File: src/rtl/alu_cmd_sequencer.sv
// ALU command sequencer: plays a small stored program into the CPU, one
// command strobe per instruction, with idle gap cycles after ALU operations.
module alu_cmd_sequencer #(
    parameter int unsigned OP_GAP = 2
) (
    input  logic        clk,
    input  logic        rst,
    input  logic        prog_we,
    input  logic [3:0]  prog_addr,
    input  logic [17:0] prog_data,
    input  logic [3:0]  prog_last,
    input  logic        start,
    input  logic        abort,
    output logic [7:0]  data_in,
    output logic [7:0]  opcode,
    output logic        cin,
    output logic        load,
    output logic        ce,
    output logic        busy,
    output logic        done
);

    localparam int unsigned GapW = (OP_GAP < 2) ? 1 : $clog2(OP_GAP + 1);

    typedef enum logic [2:0] {
        StIdle,
        StFetch,
        StIssue,
        StGap,
        StDone
    } state_e;

    state_e          state_q, state_d;
    logic [3:0]      pc_q, pc_d;
    logic [3:0]      last_q, last_d;
    logic [GapW-1:0] gap_q, gap_d;
    // Instruction word as presented to the CPU: {load, cin, opcode, data}
    logic [17:0]     cmd_q, cmd_d;
    logic            ce_q, ce_d;
    logic            busy_q, busy_d;
    logic            done_q, done_d;

    logic [17:0]     mem_q [16];

    // Program memory: no reset so contents survive rst and abort
    always_ff @(posedge clk) begin
        if (prog_we && !busy_q) begin
            mem_q[prog_addr] <= prog_data;
        end
    end

    // Next-state logic; abort overrides every transition out of a running state
    always_comb begin
        state_d = state_q;
        pc_d    = pc_q;
        last_d  = last_q;
        gap_d   = gap_q;
        cmd_d   = cmd_q;

        unique case (state_q)
            StIdle: begin
                if (start) begin
                    pc_d    = 4'd0;
                    last_d  = prog_last;
                    state_d = StFetch;
                end
            end
            StFetch: begin
                cmd_d   = mem_q[pc_q];
                state_d = StIssue;
            end
            StIssue: begin
                if (cmd_q[17] || (OP_GAP == 0)) begin
                    if (pc_q == last_q) begin
                        state_d = StDone;
                    end else begin
                        pc_d    = pc_q + 4'd1;
                        state_d = StFetch;
                    end
                end else begin
                    gap_d   = GapW'(OP_GAP);
                    state_d = StGap;
                end
            end
            StGap: begin
                gap_d = gap_q - GapW'(1);
                if (gap_q == GapW'(1)) begin
                    if (pc_q == last_q) begin
                        state_d = StDone;
                    end else begin
                        pc_d    = pc_q + 4'd1;
                        state_d = StFetch;
                    end
                end
            end
            StDone: begin
                state_d = StIdle;
            end
            default: begin
                state_d = StIdle;
            end
        endcase

        if (abort && (state_q != StIdle)) begin
            state_d = StIdle;
        end
    end

    // Registered status outputs are decoded from the state being entered
    always_comb begin
        ce_d   = (state_d == StIssue);
        busy_d = (state_d != StIdle);
        done_d = (state_d == StDone);
    end

    // State and output registers
    always_ff @(posedge clk or posedge rst) begin
        if (rst) begin
            state_q <= StIdle;
            pc_q    <= 4'd0;
            last_q  <= 4'd0;
            gap_q   <= '0;
            cmd_q   <= 18'd0;
            ce_q    <= 1'b0;
            busy_q  <= 1'b0;
            done_q  <= 1'b0;
        end else begin
            state_q <= state_d;
            pc_q    <= pc_d;
            last_q  <= last_d;
            gap_q   <= gap_d;
            cmd_q   <= cmd_d;
            ce_q    <= ce_d;
            busy_q  <= busy_d;
            done_q  <= done_d;
        end
    end

    assign load    = cmd_q[17];
    assign cin     = cmd_q[16];
    assign opcode  = cmd_q[15:8];
    assign data_in = cmd_q[7:0];
    assign ce      = ce_q;
    assign busy    = busy_q;
    assign done    = done_q;

endmodule

File: config.mk
export PLATFORM = ihp-sg13g2
export DESIGN_NAME = alu_cmd_sequencer
export DESIGN_NICKNAME = d
export VERILOG_FILES = /design/src/rtl/alu_cmd_sequencer.sv
export SDC_FILE = /design/constraint.sdc
export NUM_CORES = 1
export LEC_CHECK = 0
export ABC_AREA = 1
export BUFFER_PORTS_ARGS = -buffer_cell sg13g2_buf_2
export CAP_MARGIN = 15
export CORE_UTILIZATION = 45
export CTS_CLUSTER_DIAMETER = 100
export DETAILED_ROUTE_END_ITERATION = 6
export PLACE_DENSITY_LB_ADDON = 0.1
export REMOVE_ABC_BUFFERS = 1
export SLEW_MARGIN = 20
export SYNTH_ARGS = -nofsm -noshare
export SYNTH_HDL_FRONTEND = slang
export SYNTH_SLANG_ARGS = --single-unit
File: constraint.sdc
create_clock -name clk -period 2 [get_ports clk]
set_input_delay 0.3 -clock clk [delete_from_list [all_inputs] [get_ports clk]]
set_output_delay 0.3 -clock clk [all_outputs]
set_load 0.005 [all_outputs]
After elaboration in Yosys (flattened, before gate mapping)
Memory sizes are Yosys's and may differ from the RTL's. A register that Yosys moved wholly into a read port is not among the register bits.
Cells that the tools add are included.
{ "totals": {"wordCells": 47, "mem_count": 1, "input_bits": 31, "output_inout_bits": 21, "regBits": 16, "ramBits": 288} }
{ "classes": {"reduce_logical": 11, "eq_ne": 11, "mux": 15, "addsub": 2} }
{ "mem_list": {"columns": ["memory", "depth", "word_bits", "read_ports", "rd_ports_with_merged_regs", "wr", "line", "rtl"], "rows": [
  ["mem_q", 16, 18, 1, 1, 1, "43", "logic [17:0] mem_q [16];"]
]} }
{ "op_table": {"columns": ["operator", "n"], "rows": [
  ["$mux W4", 4],
  ["$mux W3", 5],
  ["$pmux W3 S4", 1],
  ["$pmux W4 S3", 1],
  ["$eq A3 B2 Y1 const B", 3],
  ["$reduce_bool A3 Y1", 3],
  ["$ne A2 B2 Y1 const B", 4],
  ["$add A4 B1 Y4 const B", 1],
  ["$eq A4 B4 Y1", 1],
  ["$pmux W2 S2", 1],
  ["$reduce_and A2 Y1", 2],
  ["$reduce_and A4 Y1", 1],
  ["$eq A3 B1 Y1 const B", 1],
  ["$eq A3 B3 Y1 const B", 1],
  ["$logic_not A3 Y1", 1],
  ["$eq A2 B1 Y1 const B", 1],
  ["$logic_and A1 B1 Y1", 2],
  ["$mux W1", 2],
  ["$mux W2", 1],
  ["$reduce_bool A2 Y1", 1],
  ["$sub A2 B1 Y2 const B", 1],
  ["$logic_not A1 Y1", 1]
]} }

Logic depth before layout (Yosys ltp)
Gate-level depths: netlist (run 1).
{ "depth": {"depth_word": 6, "ltp_mapped": 12, "depth_no_buf": 9} }

Least setup slack after synthesis (run 1)
No wires, ideal clock.
{ "synth_timing": {"path_type": "input to register", "start": "input prog_addr[1]", "end": "memory mem_q[13][10]", "cell_stages": 7, "setup_slack_ps": 955, "t_arrival_ps": 919, "n_path_buf": 3, "setup_ps": 126, "required_time_ps": 1874, "cell_sequence": "buf_4 > nor4_2 > nand2_1 > buf_2 > buf_2 > nand2_1 > o21ai_1"} }
{ "synth_lines": {"columns": ["item", "line", "rtl"], "rows": [
  ["from (decl)", "9", "input logic [3:0] prog_addr,"],
  ["to (decl)", "43", null]
]} }
Straight into the memory's write port.

==> impl_metrics.csv, run 1 <==
group,metric,value,unit
timing,slew_viol_final,0,
clock_network,numCtsBuffers,50,
clock_network,clk_pin_slew_worst_paths,0.03,ns
clock_network,htreeDepth,3,
route,vias_per_cell,5.64,
clock_network,post_cts_resized,0,
synth,ys_ff_latch,321,
floorplan,initial_core_util,45.6,%
run,max-cap-violations,0,
placement,place_congestion,0.450,
clock_network,cts_hold_buf,0,
synth,synth_top_area_share,54.8,%
floorplan,dieHeight,287,um
synth,syn-cell-area,28700,um2
route,vias,13100,
clock_network,cts_setup_buffers,0,
floorplan,core_area,62900,um2
setup_path,critPathKind,"reg -> reg",
floorplan,tapCellCount,0,
global_routing,grt_pass1_wl,94.2,mm
global_routing,antenna_found_initial,0,
timing,max_freq,603,MHz
pwr,ir_worst_vdd,16.7,mV
clock_network,ctsLongestPathBuffers,3,
global_routing,grt-ovfl-total,0,
route,wire_per_inst,26.8,um
route,first_pass_iters,4,
cells_and_area,final_util,53.8,%
pwr,power.leakage,1980,nW
global_routing,grt_pass1_vias,13400,
synth,avgSynthCellArea,15.6,um2
timing,tightest_slew,0.654,ns
setup_path,cp-end-kind,"register",
synth,yosysUniqueCellTypes,26,
clock_network,cts_tree,"done",
setup_path,slowest_delay,0.31,ns
floorplan,die_w,287,um
setup_path,worst-path-buf-inv,3,
setup_path,cp_cell_sequence,"inv_1 -> buf_1 -> buf_1 -> nand3_1 -> nand3_1 -> nand3_1 -> nand2_1 -> nand2_1 -> nand2_1",
timing,fin_ws,0.342,ns
setup_path,crit_path_max_fanout,8,
floorplan,die-area,82600,um2
cells_and_area,final_nets,2348,
cells_and_area,layout-drive-gt1-share,6.58,%
global_routing,grtUsageTotal,9.84,%
synth,synth-seq-area-share,54.8,%
setup_path,worstPathArrival,1.86,ns
route,drc,0,
placement,pre_cts_slack,0.205,ns
timing,fin_setup_tns,0,ns
cells_and_area,area_delta_synth_final,17.9,%
setup_path,cp_top_family,"buffers and inverters",
cells_and_area,antennaDiodeCount,0,
timing,skew,0.0130,ns
synth,ys_warn_count,1,
pwr,p_per_area,704,nW/um2
setup_path,cp_slowest_cell,"inv_1",
floorplan,placementRows,66,
timing,slew-limit-headroom,73.9,%
clock_network,root_buffer,"buf_8",
clock_network,insertion_delay,0.32,ns
timing,period_minus_slack,1.66,ns
placement,hpwl,46.0,mm
timing,rsz0062_at_grt,"no",
timing,drv_fanout,0,
synth,yosys.area.top_type,"dfrbpq_1",
outcome,status,"finished, final reports clean",
global_routing,grt_max_degree,9,
clock_network,cts.sink_count,321,
placement,io_buffers,51,
timing,hold_viol_final,0,
setup_path,worstPathRequired,2.20,ns
route,drtIter0Drc,616,
route,wl,62.2,mm
setup_path,start_kind,"register",
timing,setup_viol,0,
timing,fin_crit_sh,82.9,%
synth,synth_area_leaders,"dfrbpq_1 55%, nand2_1 13%, o21ai_1 9.4%",
route,postRouteAntennaNets,0,
min_path,hold_class,"in -> reg",
synth,syn_inst,1837,
floorplan,ioPinCount,52,
[registers in the layout, indices dropped and copies added, names as in the netlist]
signal and cells:
last_q 4, pc_q 4, mem_q 288, busy 1, done 1, gap_q 2
state_q 2, ce 1, cmd_q 18
[final cells by class]
cell class,count,area (um2)
Clock buffer,58,2430
Clock inverter,1,5.44
Fill cell,3632,29100
Inverter,54,314
Multi-Input combinational cell,1312,11000
Sequential cell,321,15700
Tie cell,288,2090
Timing Repair Buffer,290,2260
[synth_stat cells, drive strengths merged]
library cell	number
buf	149
nor2	69
nand2b	115
nand3	205
and2	2
nand2	520
nand3b	1
xor2	2
o21ai	298
mux2	4
nor3	12
dfrbpq	321
tiehi	1
a21oi	20
nor4	2
inv	54
xnor2	3
nor2b	59
[stage by stage]
stage                     hold WS, ns  std cells  instance area [um2]  total power (W)
after floorplan                 0.266       1975                29100           0.0163
after global placement          0.275       2265                31400           0.0179
after detailed placement        0.279       2265                31400           0.0180
after CTS                       0.127       2324                33800           0.0238
after global routing            0.129       2324                33800           0.0249
final                           0.164       2324                33800           0.0238
[report_power, final]
group | switching (W) | internal [W]
sequential | 0.000895 | 0.0123
combinational | 0.00274 | 0.00201
clock | 0.00199 | 0.00387
total | 0.00562 | 0.0182
[path summary, 6_finish.rpt]
path                          startpoint      endpoint  slack, ns  cells after the start
min                        prog_data[10]  mem_q[8][10]       0.16                      3
min reg2reg                 mem_q[6][10]  mem_q[6][10]       0.29                      2
max reg2reg                      pc_q[1]      cmd_q[5]       0.34                      9
max                              pc_q[1]      cmd_q[5]       0.34                      9
min in group asynchronous            rst     cmd_q[14]       0.48                      3
max in group asynchronous            rst      gap_q[0]       1.23                      4
[cell usage in the layout (no fill, tap or decap), drive strengths merged, types with 3 or more instances in the layout]
cell type and n:
inv 55, o21ai 298, tiehi 288, dfrbpq 321, nor2 69, a21oi 20, nand2b 115, buf 348
nand3 205, nor3 12, nand2 520, xnor2 3, mux2 4, nor2b 59
[worst register-to-register path: cells and delay by family (launching register included)]
family / cells / stage delay, ns
buf+inv: 3 / 0.84
simple gates: 6 / 0.43
flops: 1 / 0.26
[per-layer routing]
metal / wire length (um) / track usage, % / up-vias
Metal5: 0 / 0 / -
Metal4: 921 / 0 / 0
Metal3: 28500 / 16.3 / 143
Metal2: 32700 / 23.7 / 6060
Metal1: - / - / 6911
[cell families (layout without fill, tap and decap cells)]
logic type | Yosys count | after routing | synth area share (%)
xor gates and xnor gates | 5 | 5 | 0.253
other | 1 | 288 | 0.0253
muxes | 4 | 4 | 0.253
AOI/OAI and AO/OA | 318 | 318 | 10.1
and+or+nand+nor | 985 | 985 | 27.7
DFF | 321 | 321 | 54.8
buffers and inverters | 203 | 403 | 6.90
(Power assumes the default switching activity.)
==> run 2: changes to the inputs <==
==> constraint.sdc (replaced) <==
create_clock -name clk -period 1.5 [get_ports clk]
set_input_delay 0.225 -clock clk [delete_from_list [all_inputs] [get_ports clk]]
set_output_delay 0.225 -clock clk [all_outputs]
set_load 0.005 [all_outputs]
==> impl_metrics.csv, run 2 (synthesis gave the netlist of run 1 again) <==
group,metric,value,unit
timing,setup_viol,0,
clock_network,cts_setup_buffers,0,
cells_and_area,final_nets,2374,
pwr,clkPwrFrac,24.3,%
pwr,p_per_area,935,nW/um2
cells_and_area,fillCellCount,3593,
route,wl,63.4,mm
timing,hold_viol_final,0,
setup_path,cp_cell_sequence,"nor4_2 -> nand2_1 -> buf_2 -> buf_1 -> o21ai_1",
setup_path,crit_path_max_fanout,8,
setup_path,worstPathRequired,1.68,ns
placement,io_buffers,51,
timing,max_freq,734,MHz
setup_path,slowest_delay,0.25,ns
setup_path,critPathKind,"reg -> reg",
route,drtIter0Drc,603,
global_routing,grtUsageTotal,10.0,%
cells_and_area,regMostFlops,"mem_q",
pwr,p_seq_share,54.6,%
cells_and_area,layout_commonest_cell,"nand2_1",
timing,slew_viol_final,0,
clock_network,clk_pin_slew_worst_paths,0.03,ns
cells_and_area,area_delta_synth_final,19.7,%
cells_and_area,reg_top3,"mem_q: 288 flops, cmd_q: 18 flops",
setup_path,critical_path_depth,5,
clock_network,htreeDepth,3,
route,wire_per_inst,27.0,um
clock_network,insertion_delay,0.33,ns
cells_and_area,fin_area,34300,um2
floorplan,dieHeight,287,um
timing,fin_ws,0.138,ns
floorplan,initial_core_util,45.6,%
setup_path,start_kind,"register",
cells_and_area,largest_register_ffs,288,
route,vias,13200,
setup_path,crit-reg2reg-launch,"busy",
route,vias_per_cell,5.63,
timing,skew,0.0142,ns
setup_path,worst-path-buf-inv,2,
clock_network,cts.sink_count,321,
floorplan,ioPinCount,52,
floorplan,die_w,287,um
pwr,p_int,0.0245,W
clock_network,cts_tree,"done",
placement,hpwl,47.7,mm
clock_network,cts_hold_buf,0,
global_routing,grt-ovfl-total,0,
cells_and_area,antennaDiodeCount,0,
floorplan,die-area,82600,um2
setup_path,timing.rr.end,"mem_q[15][2]",
setup_path,cp_slowest_cell,"nor4_2",
route,postRouteAntennaNets,0,
setup_path,r2r_cells,5,
clock_network,root_buffer,"buf_8",
min_path,hold_class,"in -> reg",
timing,drv_fanout,0,
cells_and_area,layout-drive-gt1-share,8.72,%
placement,pre_cts_slack,0.0763,ns
global_routing,grt_pass1_wl,95.6,mm
timing,tightest_slew,0.333,ns
setup_path,cp-end-kind,"register",
global_routing,antenna_found_initial,0,
floorplan,tapCellCount,0,
pwr,switchingPower,0.00761,W
setup_path,crit_path_end,"mem_q[15][2]",
setup_path,cp_top_family,"simple AND/OR/NAND/NOR gates",
setup_path,reg2reg_slack,0.14,ns
timing,rsz0062_at_grt,"no",
pwr,power_frac_comb,21.1,%
run,max-cap-violations,0,
global_routing,grt_max_degree,9,
floorplan,placementRows,66,
route,first_pass_iters,5,
clock_network,post_cts_resized,0,
route,drc,0,
timing,fin_crit_sh,90.8,%
setup_path,worstPathArrival,1.55,ns
timing,slew-limit-headroom,86.7,%
outcome,status,"finished, final reports clean",
pwr,swShare,23.7,%
setup_path,crit_path_start,"busy",
clock_network,numCtsBuffers,50,
pwr,ir_worst_vdd,25.0,mV
placement,placed_cell_area,31900,um2
pwr,power.leakage,1950,nW
cells_and_area,final_cell_mix,"513 x nand2_1, 321 x dfrbpq_1, 298 x o21ai_1",
floorplan,core_area,62900,um2
global_routing,grt_pass1_vias,13500,
clock_network,ctsLongestPathBuffers,3,
timing,period_minus_slack,1.36,ns
placement,place_congestion,0.451,
==> run 2: cell types whose count changed in the layout (fill, tap and decap cells not counted), sizes merged <==
cell and change:
buf +26
==> run 2: stage by stage <==
| stage | TNS [ns] | hold WS, ns | utilization [%] | std cells | power (W) |
|---|---|---|---|---|---|
| after floorplan | -40.78 | 0.266 | - | 1975 | 0.0217 |
| after global placement | 0 | 0.275 | 50.7 | 2289 | 0.0242 |
| after detailed placement | 0 | 0.279 | 50.7 | 2289 | 0.0244 |
| after CTS | 0 | 0.0620 | 54.6 | 2348 | 0.0321 |
| after global routing | 0 | 0.0563 | 54.6 | 2350 | 0.0336 |
| final | 0 | 0.0933 | 54.6 | 2350 | 0.0321 |
==> run 2: power by group through the flow <==
stage / registers, W / logic, W / clock network [W]
finish: 0.0175 / 0.00677 / 0.00779
global route: 0.0178 / 0.00762 / 0.00813
CTS: 0.0176 / 0.00677 / 0.00782
detailed placement: 0.0176 / 0.00672 / 0
global placement: 0.0176 / 0.00658 / 0
floorplan: 0.0175 / 0.00423 / 0
==> run 2: layer usage <==
metal / GRT usage [%] / wire length (um) / up-vias
Metal5: 0 / 0 / -
Metal1: - / - / 6971
Metal3: 16.5 / 28700 / 173
Metal4: 0.0364 / 1310 / 0
Metal2: 24.2 / 33300 / 6075
==> run 2: worst min-delay path by stage <==
stage | slack, ns | startpoint | endpoint | cells past startpoint
floorplan | 0.27 | mem_q[0][0] | mem_q[0][0] | 2
CTS | 0.06 | prog_last[2] | last_q[2] | 2
global placement | 0.28 | mem_q[14][3] | mem_q[14][3] | 2
detailed placement | 0.28 | mem_q[8][1] | mem_q[8][1] | 2
global route | 0.06 | prog_last[3] | last_q[3] | 2
finish | 0.09 | prog_last[2] | last_q[2] | 2
==> run 2: layout make-up <==
| class | instances | area, um2 | area share (%) |
|---|---|---|---|
| Clock buffer | 58 | 2430 | 7.09 |
| Clock inverter | 1 | 5.44 | 0.0159 |
| Inverter | 54 | 314 | 0.914 |
| Multi-Input combinational cell | 1312 | 11000 | 32.0 |
| Sequential cell | 321 | 15700 | 45.8 |
| Tie cell | 288 | 2090 | 6.09 |
| Timing Repair Buffer | 316 | 2790 | 8.14 |
==> run 3: changes to the inputs <==
--- a/config.mk
+++ b/config.mk
@@ -8,10 +8,11 @@
 export ABC_AREA = 1
 export BUFFER_PORTS_ARGS = -buffer_cell sg13g2_buf_2
 export CAP_MARGIN = 15
-export CORE_UTILIZATION = 45
+export CORE_UTILIZATION = 55
 export CTS_CLUSTER_DIAMETER = 100
 export DETAILED_ROUTE_END_ITERATION = 6
 export PLACE_DENSITY_LB_ADDON = 0.1
+export RECOVER_POWER = 50
 export REMOVE_ABC_BUFFERS = 1
 export SLEW_MARGIN = 20
 export SYNTH_ARGS = -nofsm -noshare
==> impl_metrics.csv, run 3 (synthesis gave the netlist of run 1 again) <==
group,metric,value,unit
clock_network,clk_pin_slew_worst_paths,0.03,ns
cells_and_area,regMostFlops,"mem_q",
cells_and_area,final_nets,2365,
floorplan,dieHeight,263,um
setup_path,slowest_delay,0.27,ns
pwr,power_frac_comb,20.5,%
pwr,swShare,23.7,%
global_routing,grt_pass1_wl,94.2,mm
setup_path,critPathKind,"reg -> reg",
pwr,p_seq_share,55.1,%
timing,slew-limit-headroom,83.6,%
setup_path,worstPathRequired,1.68,ns
route,postRouteAntennaNets,0,
timing,rsz0062_at_grt,"no",
pwr,switchingPower,0.00754,W
route,vias_per_cell,5.73,
setup_path,worstPathArrival,1.54,ns
route,drtIter0Drc,653,
timing,skew,0.00828,ns
timing,fin_setup_tns,0,ns
timing,max_freq,733,MHz
cells_and_area,layout-drive-gt1-share,6.28,%
route,vias,13400,
setup_path,r2r_cells,5,
timing,drv_fanout,0,
pwr,p_int,0.0243,W
cells_and_area,largest_register_ffs,288,
floorplan,die-area,69400,um2
placement,place_congestion,0.451,
global_routing,grtUsageTotal,11.5,%
floorplan,ioPinCount,52,
placement,place_inst,2282,
global_routing,grt_pass1_vias,13700,
floorplan,initial_core_util,55.5,%
placement,io_buffers,51,
clock_network,htreeDepth,3,
cells_and_area,fillCellCount,2617,
floorplan,placementRows,60,
min_path,hold_class,"in -> reg",
global_routing,grt-ovfl-total,0,
setup_path,crit_path_max_fanout,8,
clock_network,numCtsBuffers,50,
setup_path,cp_slowest_cell,"buf_1",
setup_path,start_kind,"register",
pwr,ir_worst_vdd,15.3,mV
cells_and_area,reg_top3,"mem_q: 288 flops, cmd_q: 18 flops",
min_path,whs_path_depth,2,
timing,setup_viol,0,
placement,hpwl,45.0,mm
clock_network,cts_setup_buffers,0,
setup_path,cp-end-kind,"register",
cells_and_area,final_cell_mix,"514 x nand2_1, 319 x dfrbpq_1, 298 x o21ai_1",
route,drc,0,
clock_network,root_buffer,"buf_8",
cells_and_area,fin_cells,2341,
floorplan,die_w,263,um
clock_network,cts.sink_count,321,
route,wire_per_inst,25.9,um
route,first_pass_iters,4,
timing,hold_viol_final,0,
timing,tightest_slew,0.412,ns
clock_network,cts_tree,"done",
cells_and_area,final_util,65.7,%
cells_and_area,antennaDiodeCount,0,
clock_network,insertion_delay,0.33,ns
setup_path,cp_cell_sequence,"nor3_2 -> nand3_1 -> buf_1 -> buf_1 -> o21ai_1",
route,wl,60.7,mm
floorplan,tapCellCount,0,
run,max-cap-violations,0,
pwr,power.leakage,1290,nW
clock_network,ctsLongestPathBuffers,3,
pwr,p_per_area,938,nW/um2
cells_and_area,layout_commonest_cell,"nand2_1",
setup_path,cp_common_cell,"buf_1",
global_routing,antenna_found_initial,0,
pwr,clkPwrFrac,24.4,%
timing,slew_viol_final,0,
timing,period_minus_slack,1.36,ns
floorplan,core_area,51700,um2
global_routing,grt_max_degree,9,
timing,fin_crit_sh,91.0,%
outcome,status,"finished, final reports clean",
cells_and_area,area_delta_synth_final,18.5,%
[run 3: metrics by stage]
| step | hold slack (ns) | instance area [um2] | setup slack (ns) | power, W |
|---|---|---|---|---|
| floorplan | 0.266 | 29100 | -1.69 | 0.0217 |
| global placement | 0.276 | 31700 | 0.0320 | 0.0239 |
| CTS | 0.0698 | 34100 | 0.126 | 0.0319 |
| global route | 0.0581 | 34000 | 0.00829 | 0.0333 |
| finish | 0.0974 | 34000 | 0.135 | 0.0319 |
| detailed placement | 0.278 | 31700 | 0.0432 | 0.0241 |
[run 3: layout make-up]
type	count	area [um2]	share of cell area, %
repair buffers	307	2470	7.26
flip-flops and latches	321	15700	46.3
tie cells	288	2090	6.15
multi-input cells	1312	11000	32.2
clock buffers	58	2430	7.16
clock inverters	1	5.44	0.0160
inverters	54	308	0.907
[run 3: routing by layer]
layer / vias up / global-route usage (%) / wire length (um)
Metal3: 291 / 19.5 / 28400
Metal4: 4 / 0.236 / 1860
Metal5: - / 0 / 8
Metal1: 6943 / - / -
Metal2: 6169 / 27.2 / 30400
[run 3: critical path: cells and delay by family, from the launching register on]
kind            cells  cell delay, ns
buf+inv             2            0.50
compound gates      1            0.13
simple gates        2            0.38
flops               1            0.21
[run 3: path summary, 6_finish.rpt]
check                              from            to  slack (ns)
max in group asynchronous           rst      cmd_q[7]        0.66
setup reg to reg                   busy  mem_q[0][12]        0.14
setup / recovery                   busy  mem_q[0][12]        0.14
hold reg to reg            mem_q[0][11]  mem_q[0][11]        0.28
hold / removal             prog_last[0]     last_q[0]         0.1
min in group asynchronous           rst       pc_q[2]        0.37
[run 3: what timing repair did]
| item | 4_1_cts | 5_1_grt |
|---|---|---|
| gates resized for setup | 0 | 2 |
| hold buffers | 0 | 0 |
| setup endpoints to repair | 0 | 2 |
[run 3: power by group through the flow]
stage	logic (W)	clock network (W)	registers (W)
after floorplan	0.00423	0	0.0175
after global placement	0.00629	0	0.0176
after detailed placement	0.00647	0	0.0176
after CTS	0.00654	0.00777	0.0176
after global routing	0.00736	0.00809	0.0178
final	0.00654	0.00777	0.0176
